## src/rtl/watchdog_core.sv

```systemverilog
// Windowed watchdog: a closed first window (service is an error), an open second window
// (service required), error counting with an optional reset-request fault. Option: WD_PRESCALER_EN.
module watchdog_core (
    input  logic       CLK,
    input  logic       RST,
    input  logic [7:0] FWLEN,
    input  logic [7:0] SWLEN,
    input  logic [7:0] RST_LMT,
    input  logic       WDSRVC,
    input  logic       INIT,
    output logic       WDRST,
    output logic       ERR_PLS,
    output logic [7:0] ERR_CNT,
    output logic [1:0] WDSTATE,
    output logic       WINOPEN
);

    typedef enum logic [1:0] {
        S_IDLE   = 2'b00,
        S_FIRST  = 2'b01,
        S_SECOND = 2'b10,
        S_FAULT  = 2'b11
    } state_t;

    state_t     r_state;
    state_t     w_next;
    logic       r_srvc_q;
    logic [7:0] r_win_cnt;
    logic [7:0] w_win_cnt_nxt;
    logic [7:0] r_err_cnt;
    logic [7:0] w_err_cnt_nxt;
    logic       r_err_pls;
    logic       w_err_evt;
    logic       w_srvc_evt;
    logic       w_tick;
    logic       w_win_entry;
    logic [7:0] w_fw_last;
    logic [7:0] w_sw_last;
    logic [7:0] w_err_inc;

    assign w_srvc_evt = WDSRVC & ~r_srvc_q;
    assign w_fw_last  = (FWLEN == 8'd0) ? 8'd0 : FWLEN - 8'd1;
    assign w_sw_last  = (SWLEN == 8'd0) ? 8'd0 : SWLEN - 8'd1;
    assign w_err_inc  = (r_err_cnt == 8'hFF) ? 8'hFF : r_err_cnt + 8'd1;

`ifdef WD_PRESCALER_EN
    logic [7:0] r_presc;

    // A window restart also restarts the prescaler so every window is an exact tick multiple.
    always_ff @(posedge CLK or negedge RST) begin
        if (!RST) begin
            r_presc <= '0;
        end else if (r_state == S_IDLE || w_win_entry) begin
            r_presc <= '0;
        end else if (r_state != S_FAULT) begin
            r_presc <= r_presc + 8'd1;
        end
    end

    assign w_tick = (r_presc == 8'hFF);
`else
    assign w_tick = 1'b1;
`endif

    always_ff @(posedge CLK or negedge RST) begin
        if (!RST) begin
            r_state   <= S_IDLE;
            r_win_cnt <= '0;
            r_err_cnt <= '0;
            r_err_pls <= 1'b0;
            r_srvc_q  <= 1'b0;
        end else begin
            r_state   <= w_next;
            r_win_cnt <= w_win_cnt_nxt;
            r_err_cnt <= w_err_cnt_nxt;
            r_err_pls <= w_err_evt;
            r_srvc_q  <= WDSRVC;
        end
    end

    always_comb begin
        w_next        = r_state;
        w_win_cnt_nxt = r_win_cnt;
        w_err_evt     = 1'b0;
        w_win_entry   = 1'b0;
        if (!INIT) begin
            w_next        = S_IDLE;
            w_win_cnt_nxt = '0;
        end else begin
            case (r_state)
                S_IDLE: begin
                    w_next        = S_FIRST;
                    w_win_cnt_nxt = '0;
                    w_win_entry   = 1'b1;
                end
                S_FIRST: begin
                    if (w_srvc_evt) begin
                        w_err_evt     = 1'b1;
                        w_win_cnt_nxt = '0;
                        w_win_entry   = 1'b1;
                    end else if (w_tick) begin
                        if (r_win_cnt == w_fw_last) begin
                            w_next        = S_SECOND;
                            w_win_cnt_nxt = '0;
                            w_win_entry   = 1'b1;
                        end else begin
                            w_win_cnt_nxt = r_win_cnt + 8'd1;
                        end
                    end
                end
                S_SECOND: begin
                    if (w_srvc_evt) begin
                        w_next        = S_FIRST;
                        w_win_cnt_nxt = '0;
                        w_win_entry   = 1'b1;
                    end else if (w_tick) begin
                        if (r_win_cnt == w_sw_last) begin
                            w_err_evt     = 1'b1;
                            w_next        = S_FIRST;
                            w_win_cnt_nxt = '0;
                            w_win_entry   = 1'b1;
                        end else begin
                            w_win_cnt_nxt = r_win_cnt + 8'd1;
                        end
                    end
                end
                default: begin
                    w_next = S_FAULT;
                end
            endcase
        end

        // Fault check uses the post-increment count so FAULT lands on the same edge.
        w_err_cnt_nxt = r_err_cnt;
        if (!INIT || r_state == S_IDLE) begin
            w_err_cnt_nxt = '0;
        end else if (w_err_evt) begin
            w_err_cnt_nxt = w_err_inc;
            if (RST_LMT != 8'd0 && w_err_inc >= RST_LMT) begin
                w_next = S_FAULT;
            end
        end
    end

    always_comb begin
        WDSTATE = r_state;
        WINOPEN = (r_state == S_SECOND);
        WDRST   = (r_state == S_FAULT);
        ERR_PLS = r_err_pls;
        ERR_CNT = r_err_cnt;
    end

endmodule

```

## config.mk

```make
export PLATFORM = asap7
export DESIGN_NAME = watchdog_core
export DESIGN_NICKNAME = d
export VERILOG_FILES = /design/src/rtl/watchdog_core.sv
export SDC_FILE = /design/constraint.sdc
export NUM_CORES = 1
export LEC_CHECK = 0
export BUFFER_PORTS_ARGS = -buffer_cell BUFx2_ASAP7_75t_R
export CAP_MARGIN = 20
export CORE_MARGIN = 1
export CORE_UTILIZATION = 36
export CORNER = BC
export DETAILED_ROUTE_END_ITERATION = 10
export PLACE_DENSITY = 0.57
export SYNTH_ARGS = -nofsm -noshare
export SYNTH_HDL_FRONTEND = slang
export SYNTH_SLANG_ARGS = --single-unit
```

## constraint.sdc

```tcl
# times in ps, capacitances in fF
create_clock -name CLK -period 610 [get_ports CLK]
set_clock_uncertainty 20 [all_clocks]
set_input_delay 122 -clock CLK [delete_from_list [all_inputs] [get_ports CLK]]
set_output_delay 122 -clock CLK [all_outputs]
set_load 3 [all_outputs]
```

==> impl_metrics.tcl, run 1 <==
set metrics [dict create \
    status "complete, no violations" \
    wl_m4_um 46 \
    netlist_instances 295 \
    endpoint_kind "flip-flop" \
    first_pass_iters 3 \
    detail-route-antenna-nets 0 \
    synth_top_area_share_pct 21.2 \
    grt_setup_unrepaired "no" \
    cp_max_fo 8 \
    grt_max_degree 21 \
    drive_above_1_share_pct 36.4 \
    vias 2890 \
    synth_warnings 1 \
    setup_tns_ps 0 \
    clock_path_buffers 2 \
    ctsResizeCount 0 \
    hold_ws_ps 42.1 \
    max_freq_mhz 2860 \
    synthArstFlopShare_pct 100 \
    yosys.area.top_type "DFFASRHQNx1" \
    cts_hold_buf 0 \
    maxCapViolCount 0 \
    setup_viol 0 \
    final_cells 407 \
    nNetsFinal 364 \
    critPathTopFamily "simple AND/OR/NAND/NOR gates" \
    drc 0 \
    dr_wl_m3_um 373 \
    worstMarginPinSlew_ps 78.5 \
    die_h_um 12.0 \
    avgRoutedWirePerCell_um 1.85 \
    synth_area_leaders "DFFASRHQNx1 21%, AO21x1 4.9%, NOR3x1 4.5%" \
    cp.required_ps 613 \
    period_share_pct 57.2 \
    placed_cells 403 \
    wirelength_um 751 \
    clk_pin_slew_ps 29 \
    gp_congestion 0.545 \
    clock_sink_count 20 \
    drt-m2-wl_um 307 \
    port_buffers 40 \
    core_area_um2 96.6 \
    clk_latency_ps 36 \
    boundaryPins 41 \
    synth_seq_cells 20 \
    syn_to_final_growth_pct 11.5 \
    cts_tree "done" \
    crit_chain "BUFx2 > OR5x1 > OA211x2 > OR4x2 > AOI221x1 > AND3x4 > OA21x2 > AO221x2" \
    yosys_most_used_dff "DFFASRHQNx1" \
    hold_violations 0 \
    grt_pass1_wl_um 1210 \
    ys_types 43 \
    worst_path_max_delay_cell "OR5x1" \
    fill_cells 552 \
    drt_iter0_drc 44 \
    grt_pass1_vias 2673 \
    relSlewSlack_pct 75.5 \
    worstPathArrival_ps 353 \
    period_needed_ps 349 \
    leakage_uw 0.0216 \
    core.rowCount 36 \
    cp_num_buf_inv 1 \
    crit_type "input port to flip-flop" \
    vdd_drop_max_v 0.000598 \
    yosysSeqAreaShare_pct 21.2 \
    cp_slowest_stage_delay_ps 52 \
    die_w_um 12.0 \
    initial_core_util_pct 37.0 \
    cts_setup_buffers 0 \
    hpwl_um 603 \
    startpoint_type "input port" \
    cts_made_buffers 3 \
    dieArea_um2 143 \
    hold_path.class "flip-flop to flip-flop" \
    root_buffer "BUFx2" \
    syn_area_per_cell_um2 0.121 \
    power_density_mw_per_mm2 2260 \
    synthesis.area_um2 35.7 \
    diodes 0 \
    vias_per_cell 7.10 \
    overflow 0 \
    track_usage_pct 6.46 \
    slew_viol_final 0 \
    h-tree-depth 1 \
]
## layer usage
| layer | track usage (%) | vias to the layer above | share of wire (%) |
|---|---|---|---|
| M1 | - | 1139 | - |
| M2 | 15.0 | 1604 | 41 |
| M3 | 13.5 | 125 | 50 |
| M4 | 1.06 | 22 | 6.1 |
| M5 | 1.79 | 0 | 3.2 |
| M6 | 0 | 0 | 0 |
| M7 | 0 | - | 0 |
## registers in the layout, indices dropped and copies added, names as in the netlist
name       flops
ERR_PLS        1
r_win_cnt      8
ERR_CNT        8
WDSTATE        2
r_srvc_q       1
## power breakdown
| part | switching (uW) | leakage (uW) | total [uW] | internal (uW) |
|---|---|---|---|---|
| clock | 16.9 | 0.000179 | 24.6 | 7.64 |
| sequential | 1.31 | 0.00204 | 30.2 | 28.9 |
| combinational | 18.5 | 0.0193 | 35.1 | 16.6 |
## kinds of logic after synthesis
group                     share of synthesized area [%]
other                                             0.122
xor gates and xnor gates                           5.83
DFF                                                21.2
and+or+nand+nor                                    32.3
AOI/OAI and AO/OA                                  31.2
buffers and inverters                              9.30
## placed cells by master (no fill, tap or decap), types with 3 or more instances in the layout
| cell | netlist | final |
|---|---|---|
| AND2x2 | 16 | 16 |
| AND3x1 | 10 | 10 |
| AND4x1 | 3 | 3 |
| AND5x1 | 3 | 3 |
| AO21x1 | 20 | 20 |
| AO32x1 | 12 | 12 |
| AOI21x1 | 4 | 4 |
| AOI22x1 | 5 | 5 |
| BUFx2 | 16 | 43 |
| DFFASRHQNx1 | 20 | 20 |
| INVx1 | 30 | 30 |
| NAND2x1 | 12 | 12 |
| NOR2x1 | 16 | 16 |
| NOR3x1 | 10 | 10 |
| OA211x2 | 10 | 10 |
| OA21x2 | 14 | 14 |
| OAI21x1 | 8 | 8 |
| OAI22x1 | 4 | 4 |
| OR2x2 | 12 | 12 |
| OR3x1 | 14 | 14 |
| OR4x1 | 11 | 11 |
| OR5x1 | 4 | 4 |
| TIEHIx1 | 1 | 20 |
| XNOR2x2 | 9 | 9 |
| XOR2x2 | 4 | 4 |
## area by class of cell
type,instances,area (um^2),area share [%]
Multi-Input combinational cell,221,24.8,62.2
Sequential cell,20,7.58,19.0
Timing Repair Buffer,40,2.92,7.32
Tap cell,72,2.10,5.27
Inverter,30,1.31,3.29
Tie cell,20,0.875,2.19
Clock buffer,3,0.219,0.549
Clock inverter,1,0.0729,0.183
## cell usage after synthesis, drive strengths merged (9+ instances only)
master,n
AND2,16
AND3,12
AO21,20
AO32,12
BUF,23
DFFASRHQN,20
INV,30
NAND2,12
NOR2,16
NOR3,10
OA21,14
OA211,10
OR2,12
OR3,14
OR4,13
XNOR2,9
## metrics by stage
stage / power, uW / area (um^2) / setup slack (ps) / utilization, %
2_1_floorplan: 58.7 / 36.6 / 246 / -
3_3_place_gp: 66.1 / 39.6 / 225 / 41.0
3_5_place_dp: 66.3 / 39.6 / 223 / 41.0
4_1_cts: 90.3 / 39.9 / 261 / 41.3
5_1_grt: 93.4 / 39.9 / 257 / 41.3
6_report: 89.9 / 39.9 / 261 / 41.3
## worst reg2reg max path: stages (launching register included)
cell and delay [ps]:
DFFASRHQNx1 67, INVx1 33, OR4x1 31, OA211x2 27, AND5x1 24, AO21x1 35
NAND2x1 22, AO32x1 21
## final timing paths
path,start,to,slack (ps),cells past startpoint
worst max-delay path,SWLEN[4],WDSTATE[1]$_DFF_PN0_,261,8
worst min-delay path,ERR_CNT[3]$_DFFE_PN0P_,ERR_CNT[3]$_DFFE_PN0P_,42,2
worst max register to register,r_win_cnt[4]$_DFFE_PN0P_,r_win_cnt[3]$_DFFE_PN0P_,315,7
worst min register to register,ERR_CNT[3]$_DFFE_PN0P_,ERR_CNT[3]$_DFFE_PN0P_,42,2
max in group asynchronous,RST,ERR_CNT[6]$_DFFE_PN0P_,484,1
min in group asynchronous,RST,ERR_PLS$_DFF_PN0_,72,1
Note: power is estimated with default switching activity, not from simulation.
==> run 2, diff against run 1 <==
Settings changed: PLACE_DENSITY 0.57 to 0.59.
Clock period 610 ps to 310 ps, I/O delays scaled along.
==> run 2 against run 1 <==
Setup slack got worse by 230 ps. Sequential cell count unchanged. Final area up 5.9%. First-iteration DRC count shrank 6.8%. Clock-buffer cell count did not move. Clock power grew 94%.
==> impl_metrics.tcl, run 2 (synthesis gave the netlist of run 1 again) <==
set metrics [dict create \
    status "complete, no violations" \
    clk_latency_ps 35 \
    die_h_um 12.0 \
    endpoint_kind "flip-flop" \
    avgRoutedWirePerCell_um 1.77 \
    vdd_drop_max_v 0.00170 \
    worstPathArrival_ps 284 \
    m3_usage_pct 13.9 \
    detail-route-antenna-nets 0 \
    relSlewSlack_pct 78.9 \
    crit_type "flip-flop to flip-flop" \
    power_density_mw_per_mm2 4330 \
    cp_slowest_stage_delay_ps 66 \
    ctsResizeCount 0 \
    gp_congestion 0.541 \
    hold_path.class "input port to flip-flop" \
    clock_path_buffers 2 \
    cp.required_ps 315 \
    fin_util_pct 43.7 \
    startpoint_type "flip-flop" \
    vias_per_cell 6.86 \
    grt_pass1_vias 2818 \
    nNetsFinal 390 \
    core.rowCount 36 \
    grt_setup_unrepaired "no" \
    h-tree-depth 1 \
    grt_max_degree 21 \
    period_needed_ps 278 \
    clock_sink_count 20 \
    cts_hold_buf 0 \
    overflow 0 \
    rrSetupSlack_ps 32 \
    drive_above_1_share_pct 41.0 \
    first_pass_iters 2 \
    setup_viol 0 \
    crit_chain "OR5x1 > NOR3x1 > OA33x2 > AND5x1 > AND3x1 > OA21x2 > AO221x2" \
    hpwl_um 633 \
    die_w_um 12.0 \
    leakage_uw 0.0245 \
    wirelength_um 765 \
    initial_core_util_pct 37.0 \
    core_area_um2 96.6 \
    track_usage_pct 6.55 \
    max_freq_mhz 3590 \
    drc 0 \
    drt_iter0_drc 41 \
    worstMarginPinSlew_ps 67.6 \
    cp_max_fo 8 \
    diodes 0 \
    mostFrequentLayoutCells "43 x BUFx2, 30 x INVx1, 25 x BUFx3" \
    grt_pass1_wl_um 1230 \
    cts_made_buffers 3 \
    cts_tree "done" \
    grt.busiest_layer "M2" \
    dieArea_um2 143 \
    setup_tns_ps 0 \
    vias 2972 \
    worst_path_max_delay_cell "DFFASRHQNx1" \
    final_cell_area_um2 42.2 \
    maxCapViolCount 0 \
    cts_setup_buffers 0 \
    slew_viol_final 0 \
    grt_use_m4_pct 1.58 \
    hold_violations 0 \
    root_buffer "BUFx2" \
    final_common_cell "BUFx2" \
    clk_pin_slew_ps 28 \
    dpl-instance-area_um2 41.9 \
    syn_to_final_growth_pct 18.1 \
    boundaryPins 41 \
    period_share_pct 89.8 \
    use_m2_pct 15.1 \
    port_buffers 40 \
]
run 2: worst paths after layout:
check                      depth (start not counted)                    from                       end
max                                                7  ERR_CNT[1]$_DFFE_PN0P_      WDSTATE[1]$_DFF_PN0_
min                                                1                  WDSRVC        r_srvc_q$_DFF_PN0_
max reg2reg                                        7  ERR_CNT[1]$_DFFE_PN0P_      WDSTATE[1]$_DFF_PN0_
min reg2reg                                        2  ERR_CNT[3]$_DFFE_PN0P_    ERR_CNT[3]$_DFFE_PN0P_
max in group asynchronous                          1                     RST  r_win_cnt[6]$_DFFE_PN0P_
min in group asynchronous                          1                     RST         ERR_PLS$_DFF_PN0_
run 2: stage by stage:
stage / setup WS (ps) / instances / power (uW) / hold WS [ps]
floorplan: 5.52 / 314 / 115 / 25.1
global placement: 4.69 / 429 / 136 / 41.4
detailed placement: 2.98 / 429 / 137 / 41.7
CTS: 32.8 / 433 / 183 / 5.14
global route: 27.5 / 433 / 189 / 4.03
finish: 31.7 / 433 / 183 / 5.84
run 2: power by group:
| group | leakage [uW] | internal (uW) | total (uW) | switching [uW] |
|---|---|---|---|---|
| Combinational | 0.0223 | 37.7 | 75.8 | 38.1 |
| Clock | 0.000179 | 15.0 | 47.8 | 32.8 |
| Sequential | 0.00204 | 56.9 | 59.1 | 2.20 |
| Total | 0.0245 | 110 | 183 | 73.1 |
run 2: final cells by class:
cell class / count / area (um^2)
sequential: 20 / 7.58
clock inverter: 1 / 0.0729
inverter: 30 / 1.31
multi-input combinational: 221 / 24.8
tap: 72 / 2.10
fill: 536 / 54.4
tie: 20 / 0.875
clock buffer: 3 / 0.219
timing repair buffer: 66 / 5.25
run 2: layer usage:
layer | share of wire (%) | routed length, um
M2 | 41 | 314
M3 | 50 | 383
M4 | 7.1 | 54
M5 | 1.6 | 12
M6 | 0 | 0
M7 | 0 | 0
run 2: critical path: cells and delay by family, from the launching register on:
family | cells | cell delay (ps)
simple gates | 4 | 115
compound gates | 3 | 65
flops | 1 | 66
